--- src/rtl/wb_regfile_write_scheduler.sv ---
// Write-back scheduler: queues main/third bus results and retires them in order
// through the register file's single write port, with forwarding lookup.
`ifndef Def_RegisterSelectWidth
`define Def_RegisterSelectWidth 5
`endif
`ifndef WordWidth
`define WordWidth 32
`endif

module wb_regfile_write_scheduler #(
  parameter int DEPTH = 4,
  parameter int PTR_W = 2
) (
  input  logic                                clock,
  input  logic                                reset,
  input  logic                                in_WBWriteEnable,
  input  logic                                in_MainWriteEnable,
  input  logic [`Def_RegisterSelectWidth-1:0] in_MainWriteRegister,
  input  logic [`WordWidth-1:0]               in_MainWriteResult,
  input  logic                                in_ThirdWriteEnable,
  input  logic [`Def_RegisterSelectWidth-1:0] in_ThirdWriteRegister,
  input  logic [`WordWidth-1:0]               in_ThirdWriteResult,
  input  logic                                in_RegFileReady,
  input  logic [`Def_RegisterSelectWidth-1:0] in_LookupRegister,
  output logic                                out_WBCanGo,
  output logic                                out_RegWriteEnable,
  output logic [`Def_RegisterSelectWidth-1:0] out_RegWriteNumber,
  output logic [`WordWidth-1:0]               out_RegWriteBus,
  output logic                                out_LookupHit,
  output logic [`WordWidth-1:0]               out_LookupData,
  output logic [PTR_W:0]                      out_Count
);

  localparam int CNT_W = PTR_W + 1;

  logic [`Def_RegisterSelectWidth-1:0] entryReg_q  [DEPTH];
  logic [`WordWidth-1:0]               entryData_q [DEPTH];
  logic [DEPTH-1:0]                    valid_q;
  logic [PTR_W-1:0]                    head_q, head_d, tail_q, tail_d, thirdSlot;
  logic [CNT_W-1:0]                    count_q, count_d;
  logic [`Def_RegisterSelectWidth-1:0] lastReg_q;
  logic [`WordWidth-1:0]               lastData_q;
  logic                                accept, pushMain, pushThird, pop;
  logic [PTR_W-1:0]                    idx;

  // Acceptance looks only at registered occupancy; a same-cycle pop earns no credit.
  always_comb begin
    out_WBCanGo = (count_q <= CNT_W'(DEPTH - 2));
    accept      = in_WBWriteEnable && out_WBCanGo;
    pushMain    = accept && in_MainWriteEnable;
    pushThird   = accept && in_ThirdWriteEnable;
    pop         = (count_q != '0) && in_RegFileReady;
    thirdSlot   = tail_q + PTR_W'(pushMain);
    tail_d      = tail_q + PTR_W'(pushMain) + PTR_W'(pushThird);
    head_d      = head_q + PTR_W'(pop);
    count_d     = count_q + CNT_W'(pushMain) + CNT_W'(pushThird) - CNT_W'(pop);
  end

  always_ff @(posedge clock) begin
    if (!reset) begin
      head_q     <= '0;
      tail_q     <= '0;
      count_q    <= '0;
      valid_q    <= '0;
      lastReg_q  <= '0;
      lastData_q <= '0;
    end else begin
      head_q  <= head_d;
      tail_q  <= tail_d;
      count_q <= count_d;
      if (count_q != '0) begin
        lastReg_q  <= entryReg_q[head_q];
        lastData_q <= entryData_q[head_q];
      end
      if (pop)       valid_q[head_q]    <= 1'b0;
      if (pushMain)  valid_q[tail_q]    <= 1'b1;
      if (pushThird) valid_q[thirdSlot] <= 1'b1;
    end
  end

  // Payload storage needs no reset: the valid bits and count gate every use of it.
  always_ff @(posedge clock) begin
    if (pushMain) begin
      entryReg_q[tail_q]  <= in_MainWriteRegister;
      entryData_q[tail_q] <= in_MainWriteResult;
    end
    if (pushThird) begin
      entryReg_q[thirdSlot]  <= in_ThirdWriteRegister;
      entryData_q[thirdSlot] <= in_ThirdWriteResult;
    end
  end

  always_comb begin
    out_RegWriteEnable = (count_q != '0);
    out_RegWriteNumber = out_RegWriteEnable ? entryReg_q[head_q]  : lastReg_q;
    out_RegWriteBus    = out_RegWriteEnable ? entryData_q[head_q] : lastData_q;
    out_Count          = count_q;
  end

  // Walk from oldest to youngest so the last match is the youngest write.
  always_comb begin
    out_LookupHit  = 1'b0;
    out_LookupData = '0;
    idx            = '0;
    for (int i = 0; i < DEPTH; i++) begin
      idx = head_q + PTR_W'(i);
      if (valid_q[idx] && (entryReg_q[idx] == in_LookupRegister)) begin
        out_LookupHit  = 1'b1;
        out_LookupData = entryData_q[idx];
      end
    end
  end

endmodule

--- config.mk ---
export PLATFORM = asap7
export DESIGN_NAME = wb_regfile_write_scheduler
export DESIGN_NICKNAME = d
export VERILOG_FILES = /design/src/rtl/wb_regfile_write_scheduler.sv
export SDC_FILE = /design/constraint.sdc
export NUM_CORES = 1
export LEC_CHECK = 0
export ABC_AREA = 1
export BUFFER_PORTS_ARGS = -buffer_cell BUFx2_ASAP7_75t_R
export CAP_MARGIN = 40
export CORE_AREA = 1.2 1.2 32.2 32.4
export CORNER = BC
export DETAILED_ROUTE_END_ITERATION = 8
export DIE_AREA = 0 0 33.4 33.6
export PLACE_DENSITY = 0.42
export SLEW_MARGIN = 20
export SYNTH_ARGS = -nofsm -noshare
export SYNTH_HDL_FRONTEND = slang
export SYNTH_SLANG_ARGS = --single-unit
export TNS_END_PERCENT = 20
--- constraint.sdc ---
# times in ps, capacitances in fF
create_clock -name clock -period 265 [get_ports clock]
set_input_delay 39.75 -clock clock [delete_from_list [all_inputs] [get_ports clock]]
set_output_delay 39.75 -clock clock [all_outputs]
set_load 2 [all_outputs]
Word-level counts from Yosys, hierarchy flattened
Memories as Yosys holds them, arrays and structs flattened. A register that Yosys moved wholly into a read port is not among the register bits.
Index checks and enable logic that the tools add are counted.
Widths: inputs -> output; s select.
- $add $sub $neg: 9
- $lt $le $gt $ge: 10
- equality and inequality tests: 4
- multiplexer cells: 35
- bitwise gates (word level): 4
- reduce and logical (&&, ||, !) cells: 12
- operators with widths (operator ; count):
    $mux 32 ; 5
    $eq 5x5->1 ; 4
    $mux 4 ; 5
    $lt 2x3->1 const B ; 6
    $mux 1 ; 15
    $logic_and 1x1->1 ; 11
    $bmux 1 s2 ; 4
    $or 4x4->4 ; 2
    $add 2x1->2 ; 3
    $add 3x1->3 ; 2
    $demux 1 s2 ; 3
    $ge 2x1->1 const B ; 3
    $mux 5 ; 1
    $add 2x2->2 const B ; 2
    $and 4x4->4 ; 1
    $mux 2 ; 2
    $not 4->4 ; 1
    $le 3x2->1 const B ; 1
    $reduce_bool 3->1 ; 1
    $sub 3x1->3 ; 1
    $add 2x1->2 const B ; 1
- register bits: 48
- memory bits (writable): 148
- input port bits: 85
- word-level logic and storage cells: 82
- memories kept: 2
- memories (name ; words ; bits a word ; read ports ; clocked after Yosys merged registers in ; write ports ; line ; text):
    entryData_q ; 4 ; 32 ; 4 ; 1 ; 2 ; 37 ; logic [`WordWidth-1:0] entryData_q [DEPTH];
    entryReg_q ; 4 ; 5 ; 4 ; 1 ; 2 ; 36 ; logic [`Def_RegisterSelectWidth-1:0] entryReg_q [DEPTH];

Longest topological paths before layout
Gate-level depths: netlist of the first run.
- depth after elaboration: 13
- gate-level depth with buffers: 15

Least setup slack after synthesis of the first run
Ideal clock, no wire load.
- path kind: reg-to-reg
- start point: reg count_q[1] (netlist: out_Count[1])
- end point: mem entryData_q[1][0] (netlist bit)
- setup time: 11.1 ps
- arrival time: 271.8 ps
- required time: 253.9 ps
- path slack: -17.9 ps
- cell stages (with the launch flop): 13
- buffers on the path: 2
- period minus slack after synthesis: 282.9 ps
- path through: DFFHQNx1 > OA21x2 > AND2x2 > NAND2x2 > XOR2x1 > INVx2 > NAND2x1 > INVx2 > FAx1 > BUFx2 > BUFx2 > AO21x1 > OAI21x1
- RTL lines (what ; line ; text):
    start, declared ; 40 ; logic [CNT_W-1:0] count_q, count_d;
    start signal, assigned ; 70 ; count_q <= count_d;
    end, declared ; 37 ;

Worst setup path in the final report of the first run
- start point: reg head_q[0]
- end point: out out_LookupData[9]
- cells in the longest elaborated chain, start to end: 7
- RTL lines (what ; line ; text):
    start, declared ; 39 ; logic [PTR_W-1:0] head_q, head_d, tail_q, tail_d, thirdSlot;
    start signal, assigned ; 61 ; head_q <= '0;
    start signal, assigned ; 68 ; head_q <= head_d;
    $add 2x1->2 / $bmux 1 s2 (equally long branches) ; 106, 107 ;
    $mem_v2 4x5, or another cell as far along ; n/a ;
    $eq 5x5->1, or another cell as far along ; 107 ; if (valid_q[idx] && (entryReg_q[idx] == in_LookupRegister)) begin
    $logic_and 1x1->1 / $mux 32 (equally long branches) ; 107 ;
    $mux 32 (2 in a row) ; 107 ;
    $mux 32 * ; 107 ;
    end, declared ; 30 ; output logic [`WordWidth-1:0] out_LookupData,
Every way passes the cells marked *; elsewhere a longest branch is shown, timed or not. The select of a mux whose other input is x is not followed.

==> results of run 1 <==
==> routing by layer <==
layer / wire (µm) / track usage, % / vias up
M1: - / - / 7855
M6: 0 / 0 / 0
M2: 3080 / 17.7 / 11000
M4: 337 / 1.29 / 130
M5: 133 / 1.36 / 2
M3: 3800 / 16.9 / 702
M7: 0 / 0 / -
==> through the flow <==
stage / instances / utilization [%]
2_1_floorplan: 2142 / -
3_3_place_gp: 2674 / 28.2
3_5_place_dp: 2674 / 28.2
4_1_cts: 2881 / 30.7
5_1_grt: 2901 / 31.3
6_report: 2901 / 31.3
==> worst max-delay path by stage <==
| stage | start | to | slack (ps) | depth (start not counted) |
|---|---|---|---|---|
| finish | head_q[0]$_SDFF_PN0_ | out_LookupData[9] | -138 | 14 |
| global route | head_q[0]$_SDFF_PN0_ | out_LookupData[9] | -157 | 14 |
| CTS | head_q[0]$_SDFF_PN0_ | out_LookupData[18] | -136 | 12 |
| detailed placement | head_q[0]$_SDFF_PN0_ | out_LookupData[18] | -61 | 12 |
| global placement | head_q[0]$_SDFF_PN0_ | out_LookupData[18] | -60 | 12 |
| floorplan | head_q[1]$_SDFF_PN0_ | out_LookupData[1] | -10 | 13 |
==> placed cells by master, fill, tap and decap left out, types with 9 or more instances in the layout <==
| master | netlist | routed |
|---|---|---|
| BUFx16f | 0 | 16 |
| BUFx4f | 6 | 9 |
| OAI21x1 | 178 | 178 |
| NOR2x2 | 5 | 19 |
| BUFx3 | 33 | 193 |
| AOI21x1 | 135 | 135 |
| DFFHQNx1 | 196 | 193 |
| INVx1 | 171 | 169 |
| BUFx12f | 1 | 9 |
| AND2x4 | 0 | 30 |
| AO21x1 | 348 | 342 |
| BUFx2 | 105 | 312 |
| NAND2x1 | 226 | 218 |
| AOI22x1 | 74 | 74 |
| NAND3x1 | 34 | 34 |
| NAND2x2 | 5 | 13 |
| NOR2x1 | 357 | 343 |
| AND2x2 | 208 | 178 |
| BUFx6f | 21 | 81 |
==> power by group <==
group	switching (µW)	leakage, µW	internal (µW)
Clock	579	0.00759	733
Combinational	3600	0.171	3320
Sequential	453	0.0311	2100
==> final cells by class <==
class,instances,area [µm²]
clock inverters,12,2.93
flip-flops and latches,196,57.2
fillers,4699,660
well taps,288,8.40
repair buffers,606,56.1
multi-input cells,1602,162
clock buffers,20,6.25
inverters,177,7.92
==> critical path, cell delays in order (launching register included) <==
cell and delay [ps]:
DFFHQNx3 63, INVx4 17, BUFx6f 18, NAND2x2 8, AOI21x1 13, NOR2x1 13, NAND2x1 10, NAND2x1 10
NAND2x1 17, NOR3x2 20, BUFx12f 20, AND2x2 28, NOR2x1 8, AOI21x1 11, BUFx2 18
==> cells by family (layout without fill, tap and decap cells) <==
kind of cell    after synthesis  count (layout)
xor+xnor                     11              11
simple gates                844             844
compound gates              742             742
flops                       196             196
buf+inv                     344             815
fa+ha+maj                     5               5
==> flip-flops by register name, indices dropped and copies added, names as in the netlist <==
| name | cells |
|---|---|
| entryData_q | 128 |
| lastData_q | 32 |
| entryReg_q | 20 |
| lastReg_q | 5 |
| valid_q | 4 |
| out_Count | 3 |
| head_q | 2 |
| tail_q | 2 |
==> what timing repair did <==
action,CTS,global route
hold endpoints to repair,150,0
hold buffers,170,0
setup buffers,3,13
pin swaps,5,29
setup endpoints to repair,108,191
resized for setup,37,97
cloned,2,7
==> summary.txt, run 1 <==
STA
  • Fin. Hold Viols: 0
  • Worst slew pin tran: ~140 ps
  • Min Tclk post-route: 403 ps
  • Final hold slack: approximately 5.0 ps
  • Final worst-path setup slack: -138 ps
  • Final Slew Violations: 0
  • Worst Skew: about 6 ps
  • Sum Neg Setup Slack: -7942 ps
  • RSZ-0062 raised after global routing: true
  • Final Cycle Share: 152%
  • Max frequency: ~2500 MHz
  • Normalized max-slew margin: between 50 and 60%
  • # setup viols final: 97

Global route
  • Largest net degree at the start of global routing: 56
  • First-pass GRT wire length: ~11000 µm
  • Vias in the first global route: 18.3k
  • GRT overflow: 0
  • Total GRT Usage: 7.75%

Drt
  • Routed via count: approximately 20k
  • DRT iter0 DRCs: about 180
  • Avg WL per Cell: between 2 and 3 µm
  • Post-route antenna net violation count: 0
  • Vias/cell: ~6.8
  • Remaining DRCs: 0
  • DRT Pass-1 Iters: 4
  • Routed WL: 7350 µm

Yosys
  • Post-Synthesis Cell Area: about 240 µm²
  • Adder-cell share of the synthesized area: 0.398%
  • Syn Area/Cell: around 0.11 µm²
  • Most common flop cell mapped by yosys: DFFHQNx1
  • Synth area leaders: DFFHQNx1 (24%), NOR2x1 (13%), AO21x1 (13%), OAI21x1 (8.7%), NAND2x1 (8.3%)
  • Synth unique cells: 29
  • Top-count cell post-synth: NOR2x1
  • Most frequent cells after synthesis: NOR2x1 (357), AO21x1 (348), NAND2x1 (226)
  • Area leader, netlist: DFFHQNx1
  • Largest family of logic cells by synthesized area: compound AO/OA/AOI/OAI gates
  • #FFs+latches synth: 196
  • Syn nets: between 2k and 2.5k
  • Post-synth top area share: about a quarter
  • XOR/XNOR share of the synthesized area: less than 1%
  • Post-synth ARST share: 0%
  • Post-synthesis compound-gate area fraction: 33.0%
  • Post-Syn Instances: about 2.1k
  • Ys Warns: 1
  • Sequential element share of the synthesized area: between 20% and 30%
  • Post-synthesis simple-gate area fraction: between 30 and 40%

Floorplan
  • Cell Rows: around 120
  • I/O pin count: 160
  • DIE AREA: around 1100 µm²
  • Die Ht: about 34 µm
  • Starting Density: 24.8%
  • Total core area: approximately 960 µm²
  • Die X: approximately 33 µm

Worst setup path
  • Critical R2R Launch: head_q[0]$_SDFF_PN0_
  • Crit Path Class: flop to output pin
  • Crit-path max FO: 22
  • CP endpoint kind: output pin
  • Worst EP required: about 230 ps
  • CP startpoint kind: flop
  • Worst r2r path cells: 9
  • R2R Setup Slk: -27 ps
  • Reg2reg end: lastData_q[2]$_SDFF_PN0_
  • Worst EP arrival: between 300 and 400 ps

Clocking
  • Root buffer cell: BUFx8
  • Clock transition at path regs: between 10 and 15 ps
  • CTS tree: done
  • H-tree Lvls: 4
  • Worst skew pair latency: 66 ps
  • Clk sink count: 196
  • Num CTS Buffers: 17
  • Longest Clk Path Bufs: 2

Layout
  • Nets: 2689
  • Synth-to-layout area growth: 26.2%
  • ANT cells: 0
  • Cell area after layout: between 300 and 400 µm²
  • Share of layout cells above drive strength 1: roughly a third

Job
  • Max-Cap Viols: 0

Pwr
  • Power Density: about 36000 nW/µm²
  • VDD IR max: just under 10000 µV
  • Pleak: approximately 0.21 µW
  • PnR Total Power: ~11000 µW

Place
  • RD Place Congestion: around 0.56
  • Post-DP HPWL: about 5300 µm
  • DP Area: 271 µm²
  • Place WS: -60.9 ps
  • Port-buffer cells: approximately 160

Hold path
  • Depth of the worst hold-timing path: 4
  • Hold path endpoint: entryData_q[2][9]$_DFFE_PP_
  • Min-delay worst type: primary input to flop
  • Hold path start: in_MainWriteResult[9]

Outcome
  • Failing checks: negative setup slack
  • Outcome: finished, violations left
No activity file was read; power rests on OpenSTA's default activity.
==> run 2: changes to the inputs <==
BUFFER_PORTS_ARGS = -buffer_cell BUFx3_ASAP7_75t_R   (was -buffer_cell BUFx2_ASAP7_75t_R)
==> run 2 against run 1 <==
The run still ends with negative setup slack unresolved. Sequential power about the same. Combinational power up 1%. Critical path type unchanged. Register-to-register slack better by 20 ps. Global-route usage up 0.056 points. Setup slack better by 9.4 ps. Maximum frequency up 2.4%. Total power up 1.3%. Wire length down 1.3%. Die area unchanged. Sequential share of layout area about the same.
==> summary.txt, run 2 (synthesized netlist as in run 1, its figures left out) <==
STA
  • Sum Neg Setup Slack: -7318 ps (was -7942 ps)
  • Fin. Hold Viols: 0 (unchanged)
  • Final Slew Violations: 0 (unchanged)
  • Min Tclk post-route: 394 ps (was 403 ps)
  • # setup viols final: 95 (was 97)
  • Worst Skew: 8.55 ps (was 5.97 ps)
  • Max frequency: 2540 MHz (was 2480 MHz)
  • Normalized max-slew margin: 61.4% (was 55.1%)
  • RSZ-0062 raised after global routing: true (unchanged)
  • Final worst-path setup slack: -129 ps (was -138 ps)
  • Final Cycle Share: 149% (was 152%)
  • Worst slew pin tran: 124 ps (was 144 ps)
  • Final hold slack: 4.23 ps (was 4.96 ps)

Drt
  • WL M3: 3670 µm (was 3800 µm)
  • Post-route antenna net violation count: 0 (unchanged)
  • Wire length on M2: 3040 µm (was 3080 µm)
  • Avg WL per Cell: 2.51 µm (was 2.53 µm)
  • WL M4: 371 µm (was 337 µm)
  • Routed via count: 19.5k (was 19.6k)
  • DRT iter0 DRCs: 159 (was 177)
  • Remaining DRCs: 0 (unchanged)
  • Vias/cell: 6.73 (was 6.77)
  • Routed WL: 7260 µm (was 7350 µm)
  • DRT Pass-1 Iters: 4 (unchanged)

Pwr
  • Power Density: 36300 nW/µm² (was 35900 nW/µm²)
  • Pleak: 0.211 µW (was 0.210 µW)
  • VDD IR max: 8010 µV (was 9950 µV)

Place
  • Place WS: -65.5 ps (was -60.9 ps)
  • Port-buffer cells: 159 (unchanged)
  • Post-DP HPWL: 5350 µm (about the same)
  • RD Place Congestion: 0.570 (was 0.562)

Layout
  • Largest regs: entryData_q (128), lastData_q (32), entryReg_q (20) (unchanged)
  • Register area: 57.2 µm² (unchanged)
  • Max FFs per register: 128 (unchanged)
  • Commonest non-fill, non-tap cells in the layout: NOR2x1 (349), BUFx3 (338), AO21x1 (334) (was NOR2x1 (343), AO21x1 (342), BUFx2 (312))
  • ANT cells: 0 (unchanged)
  • Area of the multi-input gates: 161 µm² (was 162 µm²)
  • Most common cell after layout, fill and taps aside: NOR2x1 (unchanged)
  • # fillers: 4629 (was 4699)
  • Share of layout cells above drive strength 1: 34.9% (was 35.0%)
  • Nets: 2682 (was 2689)
  • Synth-to-layout area growth: 26.4% (was 26.2%)
  • Register name with the most flops: entryData_q (unchanged)

Floorplan
  • I/O pin count: 160 (unchanged)
  • Starting Density: 24.8% (unchanged)
  • Total core area: 961 µm² (unchanged)
  • Die Ht: 33.6 µm (unchanged)
  • Cell Rows: 115 (unchanged)
  • DIE AREA: 1120 µm² (unchanged)
  • Die X: 33.4 µm (unchanged)

Global route
  • First-pass GRT wire length: 10600 µm (about the same)
  • Largest net degree at the start of global routing: 43 (was 56)
  • Total GRT Usage: 7.80% (was 7.75%)
  • Vias in the first global route: 18.4k (was 18.3k)
  • GRT overflow: 0 (unchanged)

Worst setup path
  • Crit-path max FO: 10 (was 22)
  • Crit path from: head_q[0]$_SDFF_PN0_ (unchanged)
  • Critical R2R Launch: head_q[0]$_SDFF_PN0_ (unchanged)
  • CP startpoint kind: flop (unchanged)
  • Worst r2r path cells: 10 (was 9)
  • Reg2reg end: lastData_q[5]$_SDFF_PN0_ (was lastData_q[2]$_SDFF_PN0_)
  • Worst EP arrival: 354 ps (was 364 ps)
  • Crit Path Class: flop to output pin (unchanged)
  • Worst EP required: 225 ps (about the same)
  • CP endpoint kind: output pin (unchanged)
  • R2R Setup Slk: -8 ps (was -27 ps)

Clocking
  • Root buffer cell: BUFx8 (unchanged)
  • H-tree Lvls: 4 (unchanged)
  • Clk sink count: 196 (unchanged)
  • Worst skew pair latency: 67 ps (was 66 ps)
  • CTS tree: done (unchanged)
  • Longest Clk Path Bufs: 2 (unchanged)
  • Clock transition at path regs: 16 ps (was 13 ps)
  • Num CTS Buffers: 17 (unchanged)

Hold path
  • Min-delay worst type: primary input to flop (unchanged)
  • Hold path endpoint: entryReg_q[0][1]$_DFFE_PP_ (was entryData_q[2][9]$_DFFE_PP_)
  • Hold path start: in_MainWriteRegister[1] (was in_MainWriteResult[9])
  • Depth of the worst hold-timing path: 4 (unchanged)

Job
  • Max-Cap Viols: 0 (unchanged)

Outcome
  • Outcome: finished, violations left (unchanged)
  • Failing checks: negative setup slack (unchanged)
-- run 2: cell types whose count changed in the layout (fill, tap and decap cells not counted), sizes merged --
cell | previous run | this run
BUF | 626 | 624
CKINVDC | 7 | 4
INV | 182 | 180
-- run 2: metrics by stage --
| step | area, µm² | power, µW | instances | util (%) |
|---|---|---|---|---|
| after floorplan | 239 | 7590 | 2142 | - |
| after global placement | 272 | 9310 | 2671 | 28.3 |
| after detailed placement | 272 | 9340 | 2671 | 28.3 |
| after CTS | 299 | 10900 | 2892 | 31.1 |
| after global routing | 301 | 11400 | 2894 | 31.3 |
| final | 301 | 10900 | 2894 | 31.3 |
-- run 2: cell type report --
cell class,instances,area share (%)
inverters,177,2.64
clock buffers,25,2.46
clock inverters,7,0.533
multi-input cells,1602,53.7
flip-flops and latches,196,19.0
well taps,288,2.79
repair buffers,599,18.9
-- run 2: how the worst max path moves through the flow --
stage / depth (start not counted) / endpoint / slack, ps
2_1_floorplan: 13 / out_LookupData[1] / -10
3_3_place_gp: 13 / out_LookupData[19] / -61
3_5_place_dp: 13 / out_LookupData[18] / -65
4_1_cts: 15 / out_LookupData[28] / -128
5_1_grt: 15 / out_LookupData[28] / -143
6_report: 15 / out_LookupData[28] / -129
-- run 2: timing repair --
item                                    CTS  global route
hold endpoints to repair                149             0
endpoints found under the setup margin   80           156
hold buffers                            171             0
gates cloned                              5             1
setup buffers                            13             1
pin swaps                                23            26
gates resized for setup                  68            50
-- run 2: critical path: stages (launching register included) --
cell      delay, ps
DFFHQNx3         63
INVx5            18
BUFx6f           18
NOR2x2            8
NOR2x1           12
AND2x2           17
NOR2x1           10
XOR2x1           19
NOR2x1            9
NAND2x1          10
NOR2x2           11
BUFx6f           18
BUFx6f           21
NOR2x1           15
AOI21x1          12
BUFx3            15
-- run 2: layer usage --
metal / share of wire, % / GRT usage, % / up-vias
M7: 0 / 0 / -
M6: 0 / 0 / 0
M5: 2.5 / 1.70 / 0
M4: 5.1 / 1.61 / 143
M3: 51 / 16.6 / 767
M2: 42 / 17.7 / 10700
M1: - / - / 7841
-- run 2: power breakdown --
group / leakage, µW / switching [µW] / internal [µW] / total [µW]
logic: 0.172 / 3620 / 3380 / 7010
registers: 0.0311 / 449 / 2100 / 2550
clock network: 0.00804 / 538 / 826 / 1360
==> run 3: changes to the inputs <==
CORE_AREA = 1.2 1.2 24.7 42.4   (was 1.2 1.2 32.2 32.4)
DIE_AREA = 0 0 25.9 43.6   (was 0 0 33.4 33.6)
==> run 3 against run 2 <==
The run still ends with negative setup slack unresolved. Cell count grew 3.7%. Die area grew 0.62%. Clock-buffer cell count shrank 3. Setup slack lost 2.8 ps. Critical path depth grew 2.
==> summary.txt, run 3 (synthesized netlist as in run 1, its figures left out) <==
Outcome
  • Outcome: finished, violations left (unchanged)
  • Failing checks: negative setup slack (unchanged)

Drt
  • DRT Pass-1 Iters: 4 (unchanged)
  • Remaining DRCs: 0 (unchanged)
  • Wire length on M2: 3100 µm (was 3040 µm)
  • Routed WL: 7900 µm (was 7260 µm)
  • Vias/cell: 6.70 (was 6.73)
  • WL M3: 4240 µm (was 3670 µm)
  • DRT iter0 DRCs: 196 (was 159)
  • Routed via count: 20.1k (was 19.5k)
  • WL M4: 425 µm (was 371 µm)
  • Avg WL per Cell: 2.63 µm (was 2.51 µm)
  • Post-route antenna net violation count: 0 (unchanged)

Global route
  • Largest net degree at the start of global routing: 77 (was 43)
  • Total GRT Usage: 8.09% (was 7.80%)
  • First-pass GRT wire length: 11000 µm (was 10600 µm)
  • Vias in the first global route: 18.8k (was 18.4k)
  • GRT overflow: 0 (unchanged)

Worst setup path
  • Crit-path max FO: 16 (was 10)
  • Worst EP arrival: 357 ps (was 354 ps)
  • Crit Path Class: flop to output pin (unchanged)
  • Slowest cell on the critical path: DFFHQNx3 (unchanged)
  • Critical R2R Launch: head_q[0]$_SDFF_PN0_ (unchanged)
  • R2R Setup Slk: -10 ps (was -8 ps)
  • Worst r2r path cells: 14 (was 10)
  • CP startpoint kind: flop (unchanged)
  • CP endpoint kind: output pin (unchanged)
  • Crit-path cells: BUFx6f > BUFx3 > BUFx12f > NAND2x2 > OAI21x1 > NAND2x1 > OAI21x1 > NOR2x1 > NAND2x2 > NOR2x2 > NAND2x2 > BUFx6f > BUFx4f > NAND2x1 > NAND2x1 > AOI21x1 > BUFx3 (was INVx5 > BUFx6f > NOR2x2 > NOR2x1 > AND2x2 > NOR2x1 > XOR2x1 > NOR2x1 > NAND2x1 > NOR2x2 > BUFx6f > BUFx6f > NOR2x1 > AOI21x1 > BUFx3)
  • CP max stage delay: 54 ps (was 63 ps)
  • Worst EP required: 225 ps (about the same)
  • Reg2reg end: lastData_q[31]$_SDFF_PN0_ (was lastData_q[5]$_SDFF_PN0_)

Clocking
  • Num CTS Buffers: 17 (unchanged)
  • Worst skew pair latency: 68 ps (was 67 ps)
  • Clock transition at path regs: 12 ps (was 16 ps)
  • Clk sink count: 196 (unchanged)
  • Root buffer cell: BUFx8 (unchanged)
  • H-tree Lvls: 4 (unchanged)
  • CTS tree: done (unchanged)
  • Longest Clk Path Bufs: 2 (unchanged)

Layout
  • Max FFs per register: 128 (unchanged)
  • Synth-to-layout area growth: 32.3% (was 26.4%)
  • Final core occ: 32.8% (was 31.3%)
  • Register name with the most flops: entryData_q (unchanged)
  • Non-Filler Instances: 3001 (was 2894)
  • ANT cells: 0 (unchanged)
  • Area of the multi-input gates: 164 µm² (was 161 µm²)
  • Commonest non-fill, non-tap cells in the layout: BUFx3 (366), NOR2x1 (349), AO21x1 (319) (was NOR2x1 (349), BUFx3 (338), AO21x1 (334))
  • Most common cell after layout, fill and taps aside: BUFx3 (was NOR2x1)
  • Register area: 57.2 µm² (about the same)
  • Share of layout cells above drive strength 1: 38.7% (was 34.9%)
  • Largest regs: entryData_q (128), lastData_q (32), entryReg_q (20) (unchanged)
  • # fillers: 4696 (was 4629)
  • Nets: 2773 (was 2682)

Floorplan
  • Die X: 25.9 µm (was 33.4 µm)
  • Total core area: 962 µm² (was 961 µm²)
  • Cell Rows: 152 (was 115)
  • Starting Density: 24.8% (about the same)
  • Die Ht: 43.6 µm (was 33.6 µm)
  • I/O pin count: 160 (unchanged)
  • DIE AREA: 1130 µm² (was 1120 µm²)

Place
  • Inst Count DP: 2702 (was 2671)
  • Port-buffer cells: 159 (unchanged)
  • Place WS: -73.9 ps (was -65.5 ps)
  • RD Place Congestion: 0.563 (was 0.570)
  • Post-DP HPWL: 5530 µm (was 5350 µm)

Pwr
  • PnR Total Power: 11400 µW (was 10900 µW)
  • Pleak: 0.227 µW (was 0.211 µW)
  • Power Density: 36200 nW/µm² (was 36300 nW/µm²)
  • VDD IR max: 7110 µV (was 8010 µV)

STA
  • Final worst-path setup slack: -132 ps (was -129 ps)
  • Fin. Hold Viols: 0 (unchanged)
  • Final Cycle Share: 150% (was 149%)
  • Normalized max-slew margin: 60.6% (was 61.4%)
  • Worst slew pin tran: 126 ps (was 124 ps)
  • RSZ-0062 raised after global routing: true (unchanged)
  • Sum Neg Setup Slack: -7394 ps (was -7318 ps)
  • Final Slew Violations: 0 (unchanged)
  • # setup viols final: 83 (was 95)
  • Min Tclk post-route: 397 ps (was 394 ps)
  • Worst Skew: 7.66 ps (was 8.55 ps)
  • Max frequency: 2520 MHz (was 2540 MHz)

Hold path
  • Depth of the worst hold-timing path: 4 (unchanged)
  • Hold path start: in_ThirdWriteResult[11] (was in_MainWriteRegister[1])
  • Hold path endpoint: entryData_q[3][11]$_DFFE_PP_ (was entryReg_q[0][1]$_DFFE_PP_)
  • Min-delay worst type: primary input to flop (unchanged)

Job
  • Max-Cap Viols: 0 (unchanged)
## run 3: cell types whose count changed in the layout (fill, tap and decap cells not counted), sizes merged
cell	delta
BUF	+87
CKINVDC	-1
INV	+5
## run 3: final cells by class
type,instances,area share [%]
Clock buffer,22,2.16
Clock inverter,10,0.495
Inverter,177,2.55
Multi-Input combinational cell,1602,52.0
Sequential cell,196,18.2
Tap cell,304,2.81
Timing Repair Buffer,689,21.8
Timing Repair inverter,1,0.0278
## run 3: stage by stage
step,hold WS (ps),cell area [µm²]
after global routing,0.0744,315
after global placement,35.7,274
after floorplan,34.8,239
after detailed placement,36.3,274
after CTS,0.0972,307
final,5.76,315
## run 3: worst max-delay path by stage
stage	start	slack (ps)	depth (start not counted)	end
floorplan	head_q[1]$_SDFF_PN0_	-10	13	out_LookupData[1]
global placement	head_q[0]$_SDFF_PN0_	-72	14	out_LookupData[0]
detailed placement	head_q[0]$_SDFF_PN0_	-74	14	out_LookupData[1]
CTS	head_q[0]$_SDFF_PN0_	-138	12	out_LookupData[20]
global route	head_q[0]$_SDFF_PN0_	-148	16	out_LookupData[17]
finish	head_q[0]$_SDFF_PN0_	-132	17	out_LookupData[12]
## run 3: layer usage
metal | vias to the layer above | global-route usage (%) | share of wire, %
M6 | 0 | 0 | 0
M5 | 0 | 1.62 | 1.7
M3 | 720 | 18.1 | 54
M2 | 11300 | 17.3 | 39
M1 | 8012 | - | -
M4 | 88 | 1.84 | 5.4
M7 | - | 0 | 0
## run 3: critical path, delay by kind of cell, from the launching register on
kind            cells  cell delay (ps)
buf+inv             6              102
simple gates        8               90
flops               1               54
compound gates      3               33
## run 3: repair_timing
action | in CTS | in global routing
setup buffers | 31 | 24
pin swaps | 43 | 52
hold endpoints to repair | 150 | 2
endpoints found under the setup margin | 98 | 207
gates cloned | 8 | 12
hold buffers | 192 | 2
gates resized for setup | 133 | 95
## run 3: where the power goes
part,switching (µW),internal [µW],total (µW)
logic,3800,3740,7540
registers,460,2110,2570
clock network,535,771,1310
